The PDK used here is ASAP7 with modified .lib files: the timing, capacitance and power values were changed, while the .lef, .gds and wire RC files are unchanged. All results below are for the modified .lib, and differ from what the original PDK gives.

===== config.mk =====
export PLATFORM = asap7
export DESIGN_NAME = gamepad_pmod_rx
export DESIGN_NICKNAME = d
export VERILOG_FILES = /design/src/rtl/gamepad_pmod_rx.sv
export SDC_FILE = /design/constraint.sdc
export NUM_CORES = 1
export LEC_CHECK = 0
export BC_NLDM_LIB_FILES = /design/modified/asap7sc7p5t_AO_RVT_FF_nldm_211120.lib /design/modified/asap7sc7p5t_INVBUF_RVT_FF_nldm_220122.lib /design/modified/asap7sc7p5t_OA_RVT_FF_nldm_211120.lib /design/modified/asap7sc7p5t_SIMPLE_RVT_FF_nldm_211120.lib /design/modified/asap7sc7p5t_SEQ_RVT_FF_nldm_220123.lib
export BUFFER_PORTS_ARGS = -buffer_cell BUFx2_ASAP7_75t_R
export CAP_MARGIN = 20
export CORE_MARGIN = 1.2
export CORE_UTILIZATION = 60
export CORNER = BC
export DETAILED_ROUTE_END_ITERATION = 7
export GPL_TIMING_DRIVEN = 0
export PLACE_DENSITY_LB_ADDON = 0.2
export SLEW_MARGIN = 10
export SYNTH_ARGS = -nofsm -noshare
export SYNTH_HDL_FRONTEND = slang
export SYNTH_SLANG_ARGS = --single-unit

===== constraint.sdc =====
# times in ps, capacitances in fF
create_clock -name clk -period 1000 [get_ports clk]
set_input_delay 50 -clock clk [delete_from_list [all_inputs] [get_ports clk]]
set_output_delay 50 -clock clk [all_outputs]
set_load 2 [all_outputs]

===== src/rtl/gamepad_pmod_rx.sv =====
// gamepad_pmod_rx: receives the three-wire Gamepad PMOD stream (latch, clock, data)
// and commits well-formed 24-bit frames as a two-controller button vector.
// buttons[23:12] = controller 1, buttons[11:0] = controller 2; the first bit after
// a latch lands in buttons[23]. A watchdog clears the buttons when the PMOD is silent.
// Optional feature macro: GAMEPAD_PRESENCE_EN (a 12'hFFF half means controller absent).
module gamepad_pmod_rx #(
    parameter int unsigned TIMEOUT_CYCLES = 2**20
) (
    input  logic        clk,
    input  logic        rst_n,
    input  logic        pmod_latch,
    input  logic        pmod_clk,
    input  logic        pmod_data,
    output logic [23:0] buttons,
    output logic        frame_valid,
    output logic        frame_err,
    output logic        connected
);

    localparam int unsigned FRAME_BITS = 24;
    localparam int unsigned CNT_W      = 5;
    localparam int unsigned WD_W       = $clog2(TIMEOUT_CYCLES);
    localparam logic [CNT_W-1:0] CNT_MAX   = CNT_W'(31);
    localparam logic [CNT_W-1:0] CNT_FRAME = CNT_W'(FRAME_BITS);
    localparam logic [WD_W-1:0]  WD_MAX    = WD_W'(TIMEOUT_CYCLES - 1);

    logic             prev_latch_q, prev_latch_d;
    logic             prev_clk_q,   prev_clk_d;
    logic [23:0]      shreg_q,      shreg_d;
    logic [CNT_W-1:0] bit_cnt_q,    bit_cnt_d;
    logic [WD_W-1:0]  wd_cnt_q,     wd_cnt_d;
    logic [23:0]      buttons_q,    buttons_d;
    logic             frame_valid_q, frame_valid_d;
    logic             frame_err_q,   frame_err_d;
    logic             connected_q,   connected_d;

    logic        latch_rise_c;
    logic        clk_rise_c;
    logic        commit_c;
    logic [23:0] commit_val_c;
    logic        commit_conn_c;

    // Edge detection; a latch rise takes priority over a coincident clock rise
    always_comb begin
        latch_rise_c = pmod_latch & ~prev_latch_q;
        clk_rise_c   = pmod_clk & ~prev_clk_q & ~latch_rise_c;
        commit_c     = latch_rise_c && (bit_cnt_q == CNT_FRAME);
    end

`ifdef GAMEPAD_PRESENCE_EN
    // An all-ones half means that controller is unplugged: commit it as released
    always_comb begin
        logic hi_absent;
        logic lo_absent;
        hi_absent     = (shreg_q[23:12] == 12'hFFF);
        lo_absent     = (shreg_q[11:0]  == 12'hFFF);
        commit_val_c  = {hi_absent ? 12'h000 : shreg_q[23:12],
                         lo_absent ? 12'h000 : shreg_q[11:0]};
        commit_conn_c = ~(hi_absent & lo_absent);
    end
`else
    // Raw commit; presence is tracked by the watchdog alone
    always_comb begin
        commit_val_c  = shreg_q;
        commit_conn_c = 1'b1;
    end
`endif

    // Next-state: shifting, frame boundary handling and watchdog
    always_comb begin
        prev_latch_d  = pmod_latch;
        prev_clk_d    = pmod_clk;
        shreg_d       = shreg_q;
        bit_cnt_d     = bit_cnt_q;
        buttons_d     = buttons_q;
        frame_valid_d = 1'b0;
        frame_err_d   = 1'b0;
        connected_d   = connected_q;
        wd_cnt_d      = (wd_cnt_q == WD_MAX) ? wd_cnt_q : wd_cnt_q + WD_W'(1);

        if (latch_rise_c) begin
            bit_cnt_d = '0;
            if (commit_c) begin
                buttons_d     = commit_val_c;
                frame_valid_d = 1'b1;
                connected_d   = commit_conn_c;
                wd_cnt_d      = '0;
            end else begin
                frame_err_d = 1'b1;
            end
        end else if (clk_rise_c) begin
            shreg_d   = {shreg_q[22:0], pmod_data};
            bit_cnt_d = (bit_cnt_q == CNT_MAX) ? CNT_MAX : bit_cnt_q + CNT_W'(1);
        end

        // Silent PMOD: drop everything once the watchdog saturates
        if (!commit_c && (wd_cnt_d == WD_MAX)) begin
            buttons_d   = '0;
            connected_d = 1'b0;
        end
    end

    // State registers; line history resets high so already-high lines give no edge
    always_ff @(posedge clk or negedge rst_n) begin
        if (!rst_n) begin
            prev_latch_q  <= 1'b1;
            prev_clk_q    <= 1'b1;
            shreg_q       <= '0;
            bit_cnt_q     <= '0;
            wd_cnt_q      <= '0;
            buttons_q     <= '0;
            frame_valid_q <= 1'b0;
            frame_err_q   <= 1'b0;
            connected_q   <= 1'b0;
        end else begin
            prev_latch_q  <= prev_latch_d;
            prev_clk_q    <= prev_clk_d;
            shreg_q       <= shreg_d;
            bit_cnt_q     <= bit_cnt_d;
            wd_cnt_q      <= wd_cnt_d;
            buttons_q     <= buttons_d;
            frame_valid_q <= frame_valid_d;
            frame_err_q   <= frame_err_d;
            connected_q   <= connected_d;
        end
    end

    assign buttons     = buttons_q;
    assign frame_valid = frame_valid_q;
    assign frame_err   = frame_err_q;
    assign connected   = connected_q;

endmodule


===== asap7_excerpts/config.mk =====
# From asap7/config.mk (excerpt)
# A value set with ?= is a default, which the design's own settings replace.
export DONT_USE_CELLS          = *x1p*_ASAP7* *xp*_ASAP7*
export DONT_USE_CELLS          += SDF* ICG*
export PLACE_DENSITY ?= 0.60
export MIN_ROUTING_LAYER       ?= M2
export MIN_CLK_ROUTING_LAYER   ?= M4
export MAX_ROUTING_LAYER       ?= M7

===== asap7_excerpts/tech.lef =====
# From asap7/lef/asap7_tech_1x_201209.lef (excerpt)
LAYER M1
  TYPE ROUTING ;
  DIRECTION VERTICAL ;
  PITCH 0.036 ;
  WIDTH 0.018 ;
END M1
LAYER M2
  TYPE ROUTING ;
  DIRECTION HORIZONTAL ;
  WIDTH 0.018 ;
  PITCH 0.045 0.036 ;
END M2
LAYER M3
  TYPE ROUTING ;
  DIRECTION VERTICAL ;
  PITCH 0.036 ;
  WIDTH 0.018 ;
END M3
LAYER M4
  TYPE ROUTING ;
  DIRECTION HORIZONTAL ;
  PITCH 0.048 ;
  WIDTH 0.024 ;
END M4
LAYER M5
  TYPE ROUTING ;
  DIRECTION VERTICAL ;
  PITCH 0.048 ;
  WIDTH 0.024 ;
END M5
LAYER M6
  TYPE ROUTING ;
  DIRECTION HORIZONTAL ;
  PITCH 0.064 ;
  WIDTH 0.032 ;
END M6
LAYER M7
  TYPE ROUTING ;
  DIRECTION VERTICAL ;
  PITCH 0.064 ;
  WIDTH 0.032 ;
  TYPE ROUTING ;
  DIRECTION VERTICAL ;
END M7
# From asap7/lef/asap7sc7p5t_28_R_1x_220121a.lef (excerpt)
SITE asap7sc7p5t
  CLASS CORE ;
  SIZE 0.054 BY 0.270 ;
END asap7sc7p5t

===== asap7_excerpts/setRC.tcl =====
# From asap7/setRC.tcl (excerpt)
# Resistance in kohm and capacitance in fF, per um of wire. Final timing uses extracted values instead.
set_layer_rc -layer M2 -resistance 4.62311E-02 -capacitance 1.84542E-01
set_layer_rc -layer M3 -resistance 3.63251E-02 -capacitance 1.53955E-01
set_layer_rc -layer M4 -resistance 2.03083E-02 -capacitance 1.89434E-01
set_layer_rc -layer M5 -resistance 1.93005E-02 -capacitance 1.71593E-01
set_layer_rc -layer M6 -resistance 1.18619E-02 -capacitance 1.76146E-01
set_layer_rc -layer M7 -resistance 1.25311E-02 -capacitance 1.47030E-01
set_wire_rc -signal -resistance 3.23151E-02 -capacitance 1.73323E-01
set_wire_rc -clock -resistance 5.13971E-02 -capacitance 1.44549E-01

===== asap7_excerpts/modified/cells.lib =====
/* modified .lib: these are not the original PDK's values */
/* Excerpt of the modified library that the flow read. Cells: for some kinds of gate, the type with
   the most instances after synthesis (run 1). Some cells of the worst setup path after synthesis
   (run 1) are included. Delay tables are given for some arcs of that path, cut to the rows and
   columns near its slews and loads. Of an arc's conditions, only those that set its delay on the
   path are kept. The other tables are samples, cut to their first index points. All files have the
   units and conditions of the first. Other cells, attributes and tables are omitted. */
/* /design/modified/asap7sc7p5t_AO_RVT_FF_nldm_211120.lib (modified) */
library (asap7sc7p5t_AO_RVT_FF_nldm_211120) {
  delay_model : table_lookup;
  capacitive_load_unit (1,ff);
  leakage_power_unit : "1pW";
  time_unit : "1ps";
  voltage_unit : "1V";
  input_threshold_pct_fall : 50;
  input_threshold_pct_rise : 50;
  nom_voltage : 0.77;
  output_threshold_pct_fall : 50;
  output_threshold_pct_rise : 50;
  slew_lower_threshold_pct_fall : 10;
  slew_lower_threshold_pct_rise : 10;
  slew_upper_threshold_pct_fall : 90;
  slew_upper_threshold_pct_rise : 90;
  lu_table_template (delay_template_7x7_x1) {
    variable_1 : input_net_transition;
    variable_2 : total_output_net_capacitance;
  }
  cell (AO21x1_ASAP7_75t_R) {
    area : 0.08748;
    leakage_power () {
      value : 54.9501;
    }
    pin (Y) {
      direction : output;
      function : "(A1 * A2) + (B)";
      max_capacitance : 46.08;
    }
    pin (A1) {
      direction : input;
      capacitance : 0.688209;
    }
    pin (A2) {
      direction : input;
      capacitance : 0.703932;
    }
    pin (B) {
      direction : input;
      capacitance : 0.704254;
    }
  }
  cell (AO32x1_ASAP7_75t_R) {
    area : 0.11664;
    pin (Y) {
      direction : output;
      function : "(A1 * A2 * A3) + (B1 * B2)";
      max_capacitance : 46.08;
      timing () {
        related_pin : "B1";
        timing_sense : positive_unate;
        timing_type : combinational;
        when : "(A1 * A2 * !A3 * B2)";
        cell_fall (delay_template_7x7_x1) {
          index_1 ("5, 10, 20");
          index_2 ("1.44, 2.88");
          values ( \
            "26.2973, 31.0285", \
            "27.8278, 32.5375", \
            "31.3814, 36.1006" \
          );
        }
      }
    }
    pin (A1) {
      direction : input;
      capacitance : 0.617086;
    }
    pin (A2) {
      direction : input;
      capacitance : 0.521408;
    }
    pin (A3) {
      direction : input;
      capacitance : 0.574367;
    }
    pin (B1) {
      direction : input;
      capacitance : 0.539359;
    }
    pin (B2) {
      direction : input;
      capacitance : 0.491829;
    }
  }
}
/* /design/modified/asap7sc7p5t_INVBUF_RVT_FF_nldm_220122.lib (modified) */
library (asap7sc7p5t_INVBUF_RVT_FF_nldm_211120) {
  lu_table_template (delay_template_7x7_x1) {
    variable_1 : input_net_transition;
    variable_2 : total_output_net_capacitance;
  }
  cell (BUFx12f_ASAP7_75t_R) {
    area : 0.26244;
    pin (Y) {
      direction : output;
      function : "A";
      max_capacitance : 368.64;
      timing () {
        related_pin : "A";
        timing_sense : positive_unate;
        timing_type : combinational;
        cell_fall (delay_template_7x7_x1) {
          index_1 ("10, 20, 40");
          index_2 ("5.76, 11.52");
          values ( \
            "14.6861, 16.5392", \
            "17.8766, 19.744", \
            "22.4978, 24.4609" \
          );
        }
      }
    }
    pin (A) {
      direction : input;
      capacitance : 2.93998;
    }
  }
  cell (BUFx2_ASAP7_75t_R) {
    area : 0.0729;
    leakage_power () {
      value : 53.0569;
    }
    pin (Y) {
      direction : output;
      function : "A";
      max_capacitance : 92.16;
    }
    pin (A) {
      direction : input;
      capacitance : 0.652057;
    }
  }
  cell (BUFx6f_ASAP7_75t_R) {
    area : 0.1458;
    pin (Y) {
      direction : output;
      function : "A";
      max_capacitance : 184.32;
      timing () {
        related_pin : "A";
        timing_sense : positive_unate;
        timing_type : combinational;
        cell_fall (delay_template_7x7_x1) {
          index_1 ("5, 10, 20, 40");
          index_2 ("5.76, 11.52, 23.04");
          values ( \
            "14.0906, 16.9957, 22.1493", \
            "15.8831, 18.8097, 23.9529", \
            "19.1698, 22.0427, 27.1831", \
            "23.9454, 26.9516, 32.2028" \
          );
        }
      }
    }
    pin (A) {
      direction : input;
      capacitance : 1.50647;
    }
  }
  cell (INVx1_ASAP7_75t_R) {
    area : 0.04374;
    leakage_power () {
      value : 23.1575;
    }
    pin (Y) {
      direction : output;
      function : "!A";
      max_capacitance : 46.08;
      timing () {
        related_pin : "A";
        timing_sense : negative_unate;
        timing_type : combinational;
        cell_rise (delay_template_7x7_x1) {
          index_1 ("5, 10");
          index_2 ("0.72, 1.44, 2.88");
          values ( \
            "6.07471, 8.38454, 12.9075", \
            "7.80342, 10.3514, 14.8541" \
          );
        }
      }
    }
    pin (A) {
      direction : input;
      capacitance : 0.642693;
    }
  }
}
/* /design/modified/asap7sc7p5t_OA_RVT_FF_nldm_211120.lib (modified) */
library (asap7sc7p5t_OA_RVT_FF_nldm_211120) {
  lu_table_template (delay_template_7x7_x1) {
    variable_1 : input_net_transition;
    variable_2 : total_output_net_capacitance;
  }
  power_lut_template (power_template_7x7_x1) {
    variable_1 : input_transition_time;
    variable_2 : total_output_net_capacitance;
  }
  cell (OA31x2_ASAP7_75t_R) {
    area : 0.2187;
    leakage_power () {
      value : 75.3973;
    }
    pin (Y) {
      direction : output;
      function : "(A1 * B1) + (A2 * B1) + (A3 * B1)";
      max_capacitance : 92.16;
      timing () {
        related_pin : "A3";
        timing_sense : positive_unate;
        timing_type : combinational;
        cell_fall (delay_template_7x7_x1) {
          index_1 ("5, 10, 20");
          index_2 ("1.44, 2.88, 5.76");
          values ( \
            "24.3805, 28.0973, 34.2392", \
            "26.2204, 29.9302, 36.0869", \
            "30.2552, 33.9507, 40.0618" \
          );
        }
      }
      internal_power () {
        related_pin : "B1";
        when : "(!A1 * !A2 * A3)";
        rise_power (power_template_7x7_x1) {
          index_1 ("5, 10, 20");
          index_2 ("1.44, 2.88, 5.76");
          values ( \
            "0.23067, 0.237928, 0.248606", \
            "0.226879, 0.234015, 0.244713", \
            "0.223667, 0.228737, 0.240631" \
          );
        }
      }
    }
    pin (A1) {
      direction : input;
      capacitance : 0.957322;
    }
    pin (A2) {
      direction : input;
      capacitance : 0.961543;
    }
    pin (A3) {
      direction : input;
      capacitance : 1.13552;
    }
    pin (B1) {
      direction : input;
      capacitance : 0.545041;
    }
  }
}
/* /design/modified/asap7sc7p5t_SIMPLE_RVT_FF_nldm_211120.lib (modified) */
library (asap7sc7p5t_SIMPLE_RVT_FF_nldm_250407) {
  lu_table_template (delay_template_7x7) {
    variable_1 : input_net_transition;
    variable_2 : total_output_net_capacitance;
  }
  power_lut_template (power_template_7x7) {
    variable_1 : input_transition_time;
    variable_2 : total_output_net_capacitance;
  }
  cell (AND2x2_ASAP7_75t_R) {
    area : 0.08748;
    cell_leakage_power : 51.1781;
    leakage_power () {
      value : 51.1781;
    }
    pin (Y) {
      direction : output;
      function : "(A * B)";
      max_capacitance : 92.16;
      timing () {
        related_pin : "A";
        timing_sense : positive_unate;
        timing_type : combinational;
        cell_rise (delay_template_7x7) {
          index_1 ("5, 10, 20");
          index_2 ("1.44, 2.88");
          values ( \
            "15.9792, 18.7153", \
            "17.0457, 19.7792", \
            "18.9492, 21.6972" \
          );
        }
      }
    }
    pin (A) {
      direction : input;
      capacitance : 0.712564;
    }
    pin (B) {
      direction : input;
      capacitance : 0.727034;
    }
  }
  cell (NAND2x1_ASAP7_75t_R) {
    area : 0.08748;
    cell_leakage_power : 30.6696;
    leakage_power () {
      value : 30.6696;
    }
    pin (Y) {
      direction : output;
      function : "(!A) + (!B)";
      max_capacitance : 46.08;
      timing () {
        related_pin : "A";
        timing_sense : negative_unate;
        timing_type : combinational;
        cell_rise (delay_template_7x7) {
          index_1 ("5, 10");
          index_2 ("0.72, 1.44");
          values ( \
            "9.38348, 11.8062", \
            "11.3667, 13.8039" \
          );
        }
      }
    }
    pin (A) {
      direction : input;
      capacitance : 1.20846;
    }
    pin (B) {
      direction : input;
      capacitance : 1.21022;
    }
  }
  cell (NOR2x1_ASAP7_75t_R) {
    area : 0.08748;
    cell_leakage_power : 22.9365;
    leakage_power () {
      value : 22.9365;
    }
    pin (Y) {
      direction : output;
      function : "(!A * !B)";
      max_capacitance : 46.08;
      timing () {
        related_pin : "A";
        timing_sense : negative_unate;
        timing_type : combinational;
        cell_rise (delay_template_7x7) {
          index_1 ("5, 10");
          index_2 ("0.72, 1.44");
          values ( \
            "7.82545, 10.0042", \
            "9.23107, 11.4793" \
          );
        }
      }
      internal_power () {
        related_pin : "B";
        rise_power (power_template_7x7) {
          index_1 ("5, 10");
          index_2 ("0.72, 1.44");
          values ( \
            "0.559466, 0.572395", \
            "0.545091, 0.555813" \
          );
        }
      }
    }
    pin (A) {
      direction : input;
      capacitance : 1.29643;
    }
    pin (B) {
      direction : input;
      capacitance : 1.31399;
    }
  }
  cell (OR3x1_ASAP7_75t_R) {
    area : 0.08748;
    cell_leakage_power : 29.1227;
    leakage_power () {
      value : 29.1227;
    }
    pin (Y) {
      direction : output;
      function : "(A) + (B) + (C)";
      max_capacitance : 46.08;
    }
    pin (A) {
      direction : input;
      capacitance : 0.666769;
    }
    pin (B) {
      direction : input;
      capacitance : 0.625451;
    }
    pin (C) {
      direction : input;
      capacitance : 0.659193;
    }
  }
  cell (OR4x1_ASAP7_75t_R) {
    area : 0.10206;
    pin (Y) {
      direction : output;
      function : "(A) + (B) + (C) + (D)";
      max_capacitance : 46.08;
      timing () {
        related_pin : "C";
        timing_sense : positive_unate;
        timing_type : combinational;
        cell_fall (delay_template_7x7) {
          index_1 ("20, 40");
          index_2 ("1.44, 2.88");
          values ( \
            "35.4228, 40.8864", \
            "38.9997, 44.5317" \
          );
        }
      }
    }
    pin (A) {
      direction : input;
      capacitance : 0.670069;
    }
    pin (B) {
      direction : input;
      capacitance : 0.625918;
    }
    pin (C) {
      direction : input;
      capacitance : 0.624581;
    }
    pin (D) {
      direction : input;
      capacitance : 0.643052;
    }
  }
  cell (OR5x1_ASAP7_75t_R) {
    area : 0.11664;
    pin (Y) {
      direction : output;
      function : "(A) + (B) + (C) + (D) + (E)";
      max_capacitance : 46.08;
      timing () {
        related_pin : "D";
        timing_sense : positive_unate;
        timing_type : combinational;
        cell_fall (delay_template_7x7) {
          index_1 ("10, 20");
          index_2 ("0.72, 1.44");
          values ( \
            "37.0606, 40.7455", \
            "38.9784, 42.6632" \
          );
        }
      }
    }
    pin (A) {
      direction : input;
      capacitance : 0.578687;
    }
    pin (B) {
      direction : input;
      capacitance : 0.532928;
    }
    pin (C) {
      direction : input;
      capacitance : 0.530883;
    }
    pin (D) {
      direction : input;
      capacitance : 0.531298;
    }
    pin (E) {
      direction : input;
      capacitance : 0.572882;
    }
  }
  cell (TIEHIx1_ASAP7_75t_R) {
    area : 0.04374;
    cell_leakage_power : 0.44972;
    leakage_power () {
      value : 0.44972;
    }
    pin (H) {
      direction : output;
      function : "1";
    }
  }
  cell (XNOR2x2_ASAP7_75t_R) {
    area : 0.16038;
    cell_leakage_power : 64.8333;
    leakage_power () {
      value : 64.8333;
    }
    pin (Y) {
      direction : output;
      function : "(A * B) + (!A * !B)";
      max_capacitance : 92.16;
      timing () {
        related_pin : "A";
        timing_sense : non_unate;
        timing_type : combinational;
        cell_rise (delay_template_7x7) {
          index_1 ("5, 10");
          index_2 ("1.44, 2.88");
          values ( \
            "28.8221, 31.9738", \
            "30.4281, 33.5873" \
          );
        }
      }
    }
    pin (A) {
      direction : input;
      capacitance : 1.14717;
    }
    pin (B) {
      direction : input;
      capacitance : 1.0752;
    }
  }
}
/* /design/modified/asap7sc7p5t_SEQ_RVT_FF_nldm_220123.lib (modified) */
library (asap7sc7p5t_SEQ_RVT_FF_nldm_220123) {
  lu_table_template (delay_template_7x7) {
    variable_1 : input_net_transition;
    variable_2 : total_output_net_capacitance;
  }
  power_lut_template (passive_power_template_7x1) {
    variable_1 : input_transition_time;
  }
  cell (DFFASRHQNx1_ASAP7_75t_R) {
    area : 0.37908;
    leakage_power () {
      value : 129.656;
    }
    pin (QN) {
      direction : output;
      function : "IQN";
      max_capacitance : 46.08;
      timing () {
        related_pin : "CLK";
        timing_sense : non_unate;
        timing_type : rising_edge;
        cell_fall (delay_template_7x7) {
          index_1 ("5, 10");
          index_2 ("2.88, 5.76");
          values ( \
            "71.07, 85.7126", \
            "73.4076, 88.0458" \
          );
        }
      }
    }
    pin (CLK) {
      direction : input;
      capacitance : 0.533341;
      internal_power () {
        when : "(!D * !RESETN * !SETN * !QN)";
        rise_power (passive_power_template_7x1) {
          index_1 ("5, 10");
          values ( \
            "0.35457, 0.34944" \
          );
        }
      }
    }
    pin (D) {
      direction : input;
      capacitance : 0.660835;
    }
    pin (RESETN) {
      direction : input;
      capacitance : 0.851084;
    }
    pin (SETN) {
      direction : input;
      capacitance : 1.23433;
    }
    ff (IQN,IQNN) {
      clear : "!SETN";
      clocked_on : "CLK";
      next_state : "!D";
      preset : "!RESETN";
    }
  }
}

# results with the modified .lib
# [After elaboration in Yosys (flattened, before gate mapping)]
# Cells that the tools add are included.
[totals] register_bits=78 in_bits=5 out_inout_bits=27
[classes] addsub=2 eq_ne=4 mux=16 n_bitwise=6 reduce_logical=8
[ops] cell="$mux W24" count=3
[ops] cell="$mux W20" count=3
[ops] cell="$eq A20 B20 Y1 const B" count=2
[ops] cell="$add A20 B1 Y20 const B" count=1
[ops] cell="$mux W5" count=3
[ops] cell="$eq A5 B5 Y1 const B" count=2
[ops] cell="$mux W1" count=7
[ops] cell="$reduce_bool A2 Y1" count=3
[ops] cell="$add A5 B1 Y5 const B" count=1
[ops] cell="$reduce_and A2 Y1" count=2
[ops] cell="$and A1 B1 Y1" count=3
[ops] cell="$not A1 Y1" count=3
[ops] cell="$logic_and A1 B1 Y1" count=2
[ops] cell="$logic_not A1 Y1" count=1

# [Logic depth before layout (Yosys ltp)]
# Gate-level depths: netlist (run 1).
[logic_depth] depth_word=9 ltp_mapped=10

# [Worst setup path after synthesis (run 1)]
# Ideal clock, no wire load.
[synth_timing] path_kind="reg2reg" start="register wd_cnt_q[0]" end="register buttons_q[10] (netlist: buttons[10])" arrival_ps=370.3 t_required_ps=990.2 slack_ps=619.9 stages_incl_launch_ff=10 n_path_buf=3 cell_sequence="DFFASRHQNx1 > OR5x1 > OR4x1 > BUFx6f > OR5x1 > AO32x1 > OR5x1 > BUFx6f > BUFx12f > OA31x2"
[synth_via] elab_chain_cells=8
[synth_rtl] item="start: declaration" line="31" text="logic [WD_W-1:0] wd_cnt_q, wd_cnt_d;"
[synth_rtl] item="start signal: assignment" line="120" text="wd_cnt_q <= wd_cnt_d;"
[synth_rtl] item="$add A20 B1 Y20 or $eq A20 B20 Y1 (tied branches)" line="79" text="wd_cnt_d = (wd_cnt_q == WD_MAX) ? wd_cnt_q : wd_cnt_q + WD_W'(1);"
[synth_rtl] item="$mux W20 *" line="79"
[synth_rtl] item="$mux W20" line="83" text="if (commit_c) begin"
[synth_rtl] item="$mux W20 *" line="81" text="if (latch_rise_c) begin"
[synth_rtl] item="$eq A20 B20 Y1 *" line="97" text="if (!commit_c && (wd_cnt_d == WD_MAX)) begin"
[synth_rtl] item="$logic_and A1 B1 Y1 *" line="97"
[synth_rtl] item="$reduce_bool A2 Y1 (no line)"
[synth_rtl] item="$reduce_and A2 Y1 (no line)"
[synth_rtl] item="end signal: assignment" line="121" text="buttons_q <= buttons_d;"
[synth_rtl] item="end: declaration" line="32" text="logic [23:0] buttons_q, buttons_d;"
# Mark *: on every way between the ends. The rest lies on a longest branch, timed or not.
# A chain may end at the register's enable or synchronous reset.

# [Final worst setup path (run 1)]
[layout_timing] start="register wd_cnt_q[0]" end="register buttons_q[13] (netlist: buttons[13])"
# Same word-level chain as after synthesis.

# [Use of the excerpt's cells after synthesis (run 1)]
[synth_cell_usage] cell="DFFASRHQNx1" count=78 area_um2=29.568
[synth_cell_usage] cell="NOR2x1" count=38 area_um2=3.324
[synth_cell_usage] cell="INVx1" count=32 area_um2=1.400
[synth_cell_usage] cell="AO21x1" count=30 area_um2=2.624
[synth_cell_usage] cell="OA31x2" count=28 area_um2=6.124
[synth_cell_usage] cell="AND2x2" count=26 area_um2=2.274
[synth_cell_usage] cell="BUFx2" count=20 area_um2=1.458
[synth_cell_usage] cell="OR3x1" count=10 area_um2=0.875
[synth_cell_usage] cell="XNOR2x2" count=7 area_um2=1.123
[synth_cell_usage] cell="OR4x1" count=7 area_um2=0.714
[synth_cell_usage] cell="OR5x1" count=6 area_um2=0.700
[synth_cell_usage] cell="NAND2x1" count=6 area_um2=0.525
[synth_cell_usage] cell="BUFx12f" count=2 area_um2=0.525
[synth_cell_usage] cell="BUFx6f" count=2 area_um2=0.292
[synth_cell_usage] cell="AO32x1" count=1 area_um2=0.117
[synth_cell_usage] cell="TIEHIx1" count=1 area_um2=0.044
[synth_cell_usage] cell="other types (11)" count=67 area_um2=7.742
[synth_cell_usage] cell="total" count=361 area_um2=59.428

# [Cell delays on the worst setup path before layout (run 1)]
# Ideal clock, no wire load.
[synth_launch] path_kind="reg2reg" launch_clock_arrival_ps=0.0
[synth_arcs] cell="DFFASRHQNx1" pins="CLK -> QN" edge_in_out="rise -> fall" input_slew_ps=0.0 fanout=6 output_load_fF=4.68 arc_delay_ps=77.9
[synth_arcs] cell="OR5x1" pins="E -> Y" edge_in_out="fall -> fall" input_slew_ps=53.7 fanout=6 output_load_fF=4.42 arc_delay_ps=58.2
[synth_arcs] cell="OR4x1" pins="C -> Y" edge_in_out="fall -> fall" input_slew_ps=35.3 fanout=2 output_load_fF=2.13 arc_delay_ps=40.8
[synth_arcs] cell="BUFx6f" pins="A -> Y" edge_in_out="fall -> fall" input_slew_ps=20.8 fanout=10 output_load_fF=11.13 arc_delay_ps=22.0
[synth_arcs] cell="OR5x1" pins="D -> Y" edge_in_out="fall -> fall" input_slew_ps=13.9 fanout=1 output_load_fF=0.54 arc_delay_ps=36.9
[synth_arcs] cell="AO32x1" pins="B1 -> Y" edge_in_out="fall -> fall" input_slew_ps=12.7 fanout=2 output_load_fF=1.84 arc_delay_ps=30.1
[synth_arcs] cell="OR5x1" pins="C -> Y" edge_in_out="fall -> fall" input_slew_ps=16.4 fanout=1 output_load_fF=1.50 arc_delay_ps=40.9
[synth_arcs] cell="BUFx6f" pins="A -> Y" edge_in_out="fall -> fall" input_slew_ps=18.3 fanout=7 output_load_fF=11.54 arc_delay_ps=21.5
[synth_arcs] cell="BUFx12f" pins="A -> Y" edge_in_out="fall -> fall" input_slew_ps=14.2 fanout=10 output_load_fF=11.34 arc_delay_ps=17.8
[synth_arcs] cell="OA31x2" pins="A3 -> Y" edge_in_out="fall -> fall" input_slew_ps=10.0 fanout=1 output_load_fF=0.66 arc_delay_ps=24.2
[synth_capture] arrival_ps=370.3 t_required_ps=990.2 slack_ps=619.9

# results with the modified .lib
==> results of run 1 <==
critical path, delay by kind of cell (launching register included):
| kind | cells | cell delay, ps |
|---|---|---|
| AND/OR/NAND/NOR | 4 | 186 |
| buffers and inverters | 3 | 63 |
| flip-flops | 1 | 94 |
| AO/OA/AOI/OAI | 2 | 59 |
worst paths after layout:
path                       cells past startpoint  slack (ps)                to
max                                            9         587       buttons[13]
min reg2reg                                    1          65  commit_val_c[23]
min                                            3          12        prev_clk_q
min in group asynchronous                      3          13        buttons[9]
max in group asynchronous                      5         887       wd_cnt_q[6]
max reg2reg                                    9         587       buttons[13]
metrics by stage:
step | utilization | cell area, µm²
2_1_floorplan | - | 62.8
3_3_place_gp | 0.699 | 67.2
3_5_place_dp | 0.706 | 67.8
4_1_cts | 0.728 | 70.0
5_1_grt | 0.730 | 70.1
6_report | 0.730 | 70.1
layout by cell type, fill, tap and decap left out, drive strengths merged, types with 4 or more instances in the layout:
master     synthesis  layout
DFFASRHQN         78      78
TIEHI              1      78
BUF               26      76
NOR2              38      38
INV               32      36
AO21              30      30
AOI21             29      29
OA31              28      28
AND2              26      26
OA21              14      14
OR3               10      10
OR4                7       7
XNOR2              7       7
NAND2              6       6
OR5                6       6
OR2                5       5
NOR3               4       4
XOR2               4       4
OAI21              4       4
logic make-up after synthesis:
kind of cell,count (synthesis)
other cells,1
flops,78
buf+inv,58
simple gates,105
compound gates,108
xor+xnor,11
timing repair:
item	in CTS	in global routing
setup buffers	0	0
hold endpoints to repair	27	2
hold buffers	5	2
power by group through the flow:
| stage | combinational [µW] | clock (µW) | sequential, µW |
|---|---|---|---|
| after CTS | 70.6 | 77.9 | 135 |
| final | 70.9 | 76.9 | 135 |
| after floorplan | 59.7 | 0 | 136 |
| after global placement | 67.3 | 0 | 138 |
| after global routing | 74.0 | 81.8 | 136 |
| after detailed placement | 69.7 | 0 | 138 |
registers in the layout, indices dropped and copies added, names as in the netlist:
| signal | cells |
|---|---|
| connected | 1 |
| wd_cnt_q | 20 |
| prev_clk_q | 1 |
| frame_err | 1 |
| commit_val_c | 24 |
| prev_latch_q | 1 |
| frame_valid | 1 |
| bit_cnt_q | 5 |
| buttons | 24 |
routing by layer:
metal  part of all wire  up-vias
M6                    0        0
M1                    -     1395
M2                 0.35     2077
M5                0.025        0
M7                    0        -
M4                0.086       25
M3                 0.53      206
final cells by class:
cell class | count | area [µm²] | share of cell area
inverters | 32 | 1.40 | 0.0200
well taps | 72 | 2.10 | 0.0300
clock inverters | 6 | 0.962 | 0.0137
flip-flops and latches | 78 | 29.6 | 0.422
multi-input cells | 224 | 26.0 | 0.370
tie cells | 78 | 3.41 | 0.0487
repair buffers | 40 | 3.41 | 0.0487
plain buffers | 26 | 2.45 | 0.0349
clock buffers | 10 | 0.831 | 0.0119
==> results.json, run 1 <==
{
  "yosysTopAreaCellShare": 0.498,
  "cts_num_sinks": 78,
  "switchingPower_uw": 101,
  "synth.avg_cell_area_um2": 0.165,
  "port_buffers": 31,
  "timing.hold.ws_ps": 12.3,
  "synth-compound-area-share": 0.243,
  "place_ws_ps": 596,
  "worst_slew_pin_slew_ps": 96.8,
  "synthFlopType": "DFFASRHQNx1",
  "intPower_uw": 182,
  "timing.slew.headroom": 0.697,
  "dieWidth_um": 12.4,
  "hold_path.class": "in -> reg",
  "synth_top_area_cell": "DFFASRHQNx1",
  "clkSlewWorstSetupHoldPaths_ps": 33,
  "root_buffer": "BUFx2",
  "hold_viol_final": 0,
  "drive_above_1_share": 0.338,
  "cp_slowest_cell": "DFFASRHQNx1",
  "cp-start-kind": "flip-flop",
  "io_pins": 32,
  "dpl.hpwl_um": 717,
  "first_pass_iters": 2,
  "critPathCaptureType": "flip-flop",
  "clk_latency_ps": 54,
  "ctsLongestPathBuffers": 2,
  "startpoint": "wd_cnt_q[0]",
  "drtIter0Drc": 56,
  "grt_max_degree": 29,
  "p_seq_frac": 0.477,
  "synth_simple_gate_area_frac": 0.164,
  "cts_tree": "built",
  "power.share.clock": 0.272,
  "critical_path.most_common_cell": "OR5x1",
  "nNetsFinal": 494,
  "critPathArrivalTime_ps": 461,
  "netlist_instances": 361,
  "wl_m4_um": 84,
  "grt_setup_unrepaired": "false",
  "yosysMostFrequentCell": "DFFASRHQNx1",
  "maxCapViolCount": 0,
  "finalCritPeriodShare": 0.413,
  "wl_m2_um": 342,
  "fillerInstances": 455,
  "p_total_uw": 282,
  "die_h_um": 12.4,
  "report.final.slew_viol_count": 0,
  "crit_fanout": 10,
  "grt.overflow.total": 0,
  "min_from": "pmod_clk",
  "drc": 0,
  "num_vias": 3703,
  "synthAdderAreaFrac": 0,
  "fin_tns_setup_ps": 0,
  "worstPathRequired_ps": 1049,
  "ys_warn_count": 1,
  "ys_types": 27,
  "start_util": 0.619,
  "grt_use_m3": 0.179,
  "grt_pass1_vias": 3572,
  "coreArea_um2": 96.1,
  "yosys-top-cells-area": "DFFASRHQNx1 (50%), OA31x2 (10%), AOI21x1 (5.7%)",
  "wire_per_inst_um": 1.72,
  "synth_async_sr_flop_share": 1.00,
  "drt_wl_total_um": 974,
  "gp_congestion": 0.546,
  "p_comb_frac": 0.251,
  "power.leakage_uw": 0.0221,
  "cts_made_buffers": 9,
  "ys_ff_latch": 78,
  "synthXorXnorAreaFrac": 0.0297,
  "max_stage_delay_ps": 94,
  "grt_busiest_layer": "M2",
  "viasPerCell": 6.54,
  "die_area_um2": 153,
  "syn_area_um2": 59.4,
  "crit_type": "reg -> reg",
  "finalSetupViolCount": 0,
  "cp_cell_sequence": "OR5x1 > OR4x1 > BUFx6f > OR5x1 > AO32x1 > OR5x1 > BUFx6f > BUFx12f > OA31x2",
  "cts-resized-gates": 0,
  "power.density_nw_per_um2": 4030,
  "dp.cells": 543,
  "setup_slack_ps": 587,
  "power.share.switching": 0.357,
  "yosysSeqAreaShare": 0.498,
  "syn2layout_area_growth_pct": 18.0,
  "grt_pass1_wl_um": 1660,
  "ir_drop_mv": 1.49,
  "htreeDepth": 3,
  "diodes": 0,
  "route.m3.wl_um": 521,
  "final_cells": 566,
  "synthTopCellsByCount": "DFFASRHQNx1 (78), NOR2x1 (38), INVx1 (32)",
  "rows": 36,
  "final.setup_skew_ps": 5.53,
  "grt_use_m2": 0.183,
  "timing.final.crit_period_ps": 413,
  "antenna_left": 0,
  "fmaxAchievable_mhz": 2420,
  "status": "completed",
  "use_m4": 0.0169,
  "track_usage": 0.0829,
  "r2r_start": "wd_cnt_q[0]",
  "synth_comb_area_leader": "compound AO/OA/AOI/OAI gates"
}
Power figures use the tool's default switching activity.
==> run 2, diff against run 1 <==
ABC_AREA = 1   (was default)
clock period = 394 ps   (was 1000 ps; I/O delays follow)
# results with the modified .lib
==> run 2 against run 1 <==
Design area up 4.6%. Sequential power up 93%. Via count up 14%. Clock skew down 0.44 ps. Critical path depth up 2. Wire length up 14%. Final cell count up 17%. Register-to-register slack worse by 570 ps. Die area up 3.5%. Largest cell class unchanged. Largest power group unchanged.
==> results.json, run 2 <==
{
  "status": "completed",
  "num_vias": 4206,
  "wl_m2_um": 401,
  "ir_drop_mv": 2.85,
  "track_usage": 0.0869,
  "cp_cell_sequence": "NOR2x2 > NAND2x2 > NOR2x2 > AND3x2 > BUFx2 > AOI21x1 > NOR2x1 > NAND2x1 > NOR2x2 > BUFx3 > AOI21x1",
  "dieWidth_um": 12.6,
  "synthTopCellsByCount": "DFFASRHQNx1 (78), INVx1 (78), AO21x1 (57)",
  "start_util": 0.615,
  "netlist_instances": 444,
  "route.m3.wl_um": 583,
  "timing.slew.headroom": 0.798,
  "synth_async_sr_flop_share": 1.00,
  "ctsLongestPathBuffers": 2,
  "rows": 37,
  "drive_above_1_share": 0.257,
  "ys_ff_latch": 78,
  "ys_warn_count": 1,
  "antenna_left": 0,
  "timing.hold.ws_ps": 5.16,
  "drc": 0,
  "finalSetupViolCount": 0,
  "coreArea_um2": 101,
  "wire_per_inst_um": 1.67,
  "fillerInstances": 520,
  "path_buf_inv": 2,
  "crit_type": "reg -> reg",
  "grt_setup_unrepaired": "false",
  "grt_use_m3": 0.184,
  "viasPerCell": 6.35,
  "clk_latency_ps": 52,
  "use_m4": 0.0211,
  "clkSlewWorstSetupHoldPaths_ps": 29,
  "grt_pass1_wl_um": 1830,
  "root_buffer": "BUFx2",
  "cp-start-kind": "flip-flop",
  "power.density_nw_per_um2": 7540,
  "worst_slew_pin_slew_ps": 64.7,
  "cts_tree": "built",
  "power.leakage_uw": 0.0263,
  "final_cell_mix": "INVx1 (80), DFFASRHQNx1 (78), TIEHIx1 (78)",
  "maxCapViolCount": 0,
  "report.final.slew_viol_count": 0,
  "diodes": 0,
  "max_stage_delay_ps": 88,
  "cpLargestDelayFamily": "simple AND/OR/NAND/NOR gates",
  "grt_pass1_vias": 3989,
  "synth.avg_cell_area_um2": 0.140,
  "syn_area_um2": 62.0,
  "dpl.hpwl_um": 821,
  "io_pins": 32,
  "yosysSeqAreaShare": 0.477,
  "timing.final.crit_period_ps": 376,
  "wl_m4_um": 101,
  "ys_types": 28,
  "reg2reg_depth": 11,
  "crit_fanout": 10,
  "first_pass_iters": 3,
  "hold_viol_final": 0,
  "fin_tns_setup_ps": 0,
  "finalCritPeriodShare": 0.955,
  "fmaxAchievable_mhz": 2660,
  "yosys-top-cells-area": "DFFASRHQNx1 (48%), AOI21x1 (8.1%), AO21x1 (8.0%)",
  "hold_path.class": "in -> async",
  "cts_made_buffers": 9,
  "cp_slowest_cell": "DFFASRHQNx1",
  "final.setup_skew_ps": 5.09,
  "syn2layout_area_growth_pct": 18.2,
  "cts_num_sinks": 78,
  "worstPathRequired_ps": 426,
  "htreeDepth": 3,
  "grt_busiest_layer": "M2",
  "grt.overflow.total": 0,
  "cp.depth": 11,
  "port_buffers": 31,
  "drtIter0Drc": 101,
  "yosysTopAreaCellShare": 0.477,
  "critPathCaptureType": "flip-flop",
  "grt_use_m2": 0.196,
  "critical_path.most_common_cell": "NOR2x2",
  "final_common_cell": "INVx1",
  "critPathArrivalTime_ps": 409,
  "die_h_um": 12.6,
  "cts-resized-gates": 0,
  "gp_congestion": 0.543,
  "nNetsFinal": 588,
  "synthFlopType": "DFFASRHQNx1",
  "grt_max_degree": 34,
  "drt_wl_total_um": 1110,
  "synth_top_area_cell": "DFFASRHQNx1",
  "die_area_um2": 158
}
run 2: cell types whose count changed in the layout (fill, tap and decap cells not counted), sizes merged, moves of 14 or more:
| cell | delta |
|---|---|
| AO21 | +27 |
| AND3 | +30 |
| AOI21 | +14 |
| INV | +47 |
| OA21 | +20 |
| OA31 | -28 |
run 2: metrics by stage:
step	util	power [µW]	cells	setup slack [ps]	cell area [µm²]
2_1_floorplan	-	324	521	44.3	65.4
3_3_place_gp	0.692	337	626	18.7	69.8
3_5_place_dp	0.699	341	628	13.7	70.5
4_1_cts	0.725	554	659	6.63	73.1
5_1_grt	0.727	568	662	2.15	73.4
6_report	0.727	553	662	17.6	73.4
run 2: layout make-up:
cell class                 count  area, µm²  area share
inverter                      79       3.51      0.0479
tap                           74       2.16      0.0294
sequential                    78       29.6       0.403
multi-input combinational    266       26.9       0.366
clock inverter                 4      0.233     0.00318
tie                           78       3.41      0.0465
clock buffer                  12       1.30      0.0177
buffer                        20       2.06      0.0280
timing repair buffer          51       4.26      0.0580
run 2: power breakdown:
part           total (µW)  internal (µW)  leakage [µW]  switching, µW
Sequential            261            251       0.00610           10.7
Combinational        76.7           32.5        0.0195           44.2
Clock                 215            110      0.000703            105
run 2: worst paths after layout:
kind	slack, ps	startpoint	endpoint
max	18	wd_cnt_q[1]	buttons[19]
min	5	rst_n	buttons[18]
max reg2reg	18	wd_cnt_q[1]	buttons[19]
min reg2reg	64	connected	connected
max in group asynchronous	326	rst_n	commit_val_c[9]
min in group clk	7	pmod_data	commit_val_c[0]
run 2: worst min-delay path, cell delays in order:
cell,delay (ps)
BUFx2,10
BUFx2,12
BUFx2,12
BUFx2,13
BUFx2,29
run 2: layer usage:
| layer | part of all wire | vias to the layer above |
|---|---|---|
| M2 | 0.36 | 2296 |
| M7 | 0 | - |
| M3 | 0.53 | 257 |
| M4 | 0.091 | 28 |
| M5 | 0.019 | 0 |
| M1 | - | 1625 |
| M6 | 0 | 0 |
run 2: logic make-up (layout without fill, tap and decap cells):
logic type / count (synthesis) / in the layout / synth area share
XOR/XNOR: 4 / 4 / 0.0103
AO/OA/AOI/OAI: 144 / 144 / 0.239
AND/OR/NAND/NOR: 118 / 118 / 0.184
buffers and inverters: 99 / 166 / 0.0898
flip-flops: 78 / 78 / 0.477
other: 1 / 78 / 0.000705
run 2: timing repair:
item,CTS,global route
hold endpoints to repair,48,0
setup buffers,0,3
hold buffers,15,0
setup endpoints to repair,0,20
==> run 3, diff against run 2 <==
CORE_MARGIN = 1.5   (was 1.2)
CORE_UTILIZATION = 36   (was 60)
SLEW_MARGIN = default   (was 10)
# results with the modified .lib
==> run 3 against run 2 <==
Die area is 65% higher. Clock skew fell by 1.2 ps. Total power up 6.5%. Hold slack improved by 2.3 ps. First-iteration DRC count rose by 43%. Sequential share of layout area down 0.64 points. Largest power group unchanged.
==> results.json, run 3 (synthesized netlist as in run 2, its figures left out) <==
{
  "drtIter0Drc": 144,
  "timing.final.crit_period_ps": 381,
  "num_vias": 4169,
  "nNetsFinal": 586,
  "syn2layout_area_growth_pct": 20.1,
  "critPathCaptureType": "flip-flop",
  "hold_path.class": "in -> async",
  "gp_congestion": 0.540,
  "track_usage": 0.0584,
  "reg2reg_to": "buttons[18]",
  "htreeDepth": 3,
  "ctsLongestPathBuffers": 2,
  "grt_pass1_wl_um": 1980,
  "report.final.slew_viol_count": 0,
  "grt.overflow.total": 0,
  "cp_slowest_cell": "DFFASRHQNx1",
  "drt_wl_total_um": 1200,
  "timing.slew.headroom": 0.799,
  "dieWidth_um": 16.1,
  "die_h_um": 16.1,
  "power.density_nw_per_um2": 7900,
  "critPathArrivalTime_ps": 413,
  "routed.top_layer": "M5",
  "io_pins": 32,
  "root_buffer": "BUFx4",
  "die_area_um2": 260,
  "worst_slew_pin_slew_ps": 64.2,
  "clkSlewWorstSetupHoldPaths_ps": 21,
  "grt_setup_unrepaired": "false",
  "r2r_start": "wd_cnt_q[1]",
  "grt_pass1_vias": 4081,
  "wl_m4_um": 63,
  "hold_viol_final": 0,
  "crit_type": "reg -> reg",
  "route.m3.wl_um": 614,
  "power.leakage_uw": 0.0264,
  "cts_made_buffers": 9,
  "coreArea_um2": 169,
  "dpl.hpwl_um": 880,
  "cts_tree": "built",
  "max_stage_delay_ps": 88,
  "cp_cell_sequence": "NOR2x2 > NAND2x2 > NOR2x2 > AND3x2 > BUFx2 > AOI21x1 > NOR2x1 > NAND2x1 > NOR2x2 > BUFx3 > AOI21x1",
  "rows": 48,
  "fin_tns_setup_ps": 0,
  "first_pass_iters": 4,
  "diodes": 0,
  "rrSetupSlack_ps": 13,
  "place_ws_ps": 7.11,
  "cts_num_sinks": 78,
  "critical_path.most_common_cell": "NOR2x2",
  "grt_max_degree": 38,
  "critPathCapture": "buttons[18]",
  "wire_per_inst_um": 1.76,
  "reg2reg_depth": 11,
  "final.setup_skew_ps": 3.85,
  "maxCapViolCount": 0,
  "startpoint": "wd_cnt_q[1]",
  "wl_m2_um": 484,
  "antenna_left": 0,
  "final_cell_mix": "INVx1 (78), DFFASRHQNx1 (78), TIEHIx1 (78)",
  "finalCritPeriodShare": 0.967,
  "cp-start-kind": "flip-flop",
  "fillerInstances": 908,
  "drc": 0,
  "worstPathRequired_ps": 426,
  "multiInputGateArea_um2": 26.9,
  "crit_fanout": 10,
  "setup_slack_ps": 13.1,
  "start_util": 0.366,
  "clk_latency_ps": 54,
  "drive_above_1_share": 0.258,
  "cts-resized-gates": 0,
  "ir_drop_mv": 2.60,
  "viasPerCell": 6.11,
  "finalSetupViolCount": 0,
  "seqCellArea_um2": 29.6,
  "fmaxAchievable_mhz": 2630,
  "port_buffers": 31,
  "status": "completed"
}
## run 3: changes by cell type in the layout (fill, tap and decap cells not counted), sizes merged
cell / change
BUF: -3
CKINVDC: +2
INV: -1
## run 3: metal layers
layer	up-vias	GRT usage
M1	1621	-
M2	2372	0.128
M3	130	0.121
M4	46	0.0140
M5	0	0.0199
M6	0	0
M7	-	0
## run 3: worst min path at each step
stage	end	slack [ps]	cells past startpoint
final	wd_cnt_q[13]	7	5
after global routing	commit_val_c[0]	6	5
after floorplan	prev_clk_q	-20	0
after global placement	prev_latch_q	18	1
after CTS	commit_val_c[0]	7	5
after detailed placement	prev_latch_q	18	1
## run 3: layout make-up
cell class | count | area share
Tie cell | 78 | 0.0458
Clock inverter | 5 | 0.0121
Multi-Input combinational cell | 266 | 0.360
Clock buffer | 11 | 0.0178
Tap cell | 96 | 0.0376
Timing Repair Buffer | 49 | 0.0550
Buffer | 20 | 0.0276
Sequential cell | 78 | 0.397
Inverter | 79 | 0.0471
## run 3: per-stage QoR
stage | power, µW | instance area (µm²) | util | hold slack (ps) | std cells
after CTS | 593 | 74.4 | 0.439 | 6.54 | 680
after global routing | 608 | 74.5 | 0.440 | 6.19 | 682
after floorplan | 324 | 65.4 | - | -19.5 | 521
after detailed placement | 342 | 71.1 | 0.420 | 18.1 | 650
after global placement | 339 | 70.5 | 0.416 | 18.0 | 648
final | 589 | 74.5 | 0.440 | 7.48 | 682
## run 3: power by group
| part | total, µW | switching, µW | internal [µW] |
|---|---|---|---|
| sequential | 262 | 11.2 | 251 |
| combinational | 76.2 | 44.0 | 32.2 |
| clock | 251 | 122 | 129 |
## run 3: critical path, delay by kind of cell, from the launching register on
| family | cells | cell delay (ps) |
|---|---|---|
| AO/OA/AOI/OAI | 2 | 33 |
| AND/OR/NAND/NOR | 7 | 170 |
| buffers and inverters | 2 | 61 |
| flip-flops | 1 | 88 |
## run 3: what timing repair did
action / 4_1_cts / 5_1_grt
hold endpoints to repair: 24 / 0
setup buffers: 0 / 2
setup endpoints to repair: 0 / 20
hold buffers: 14 / 0
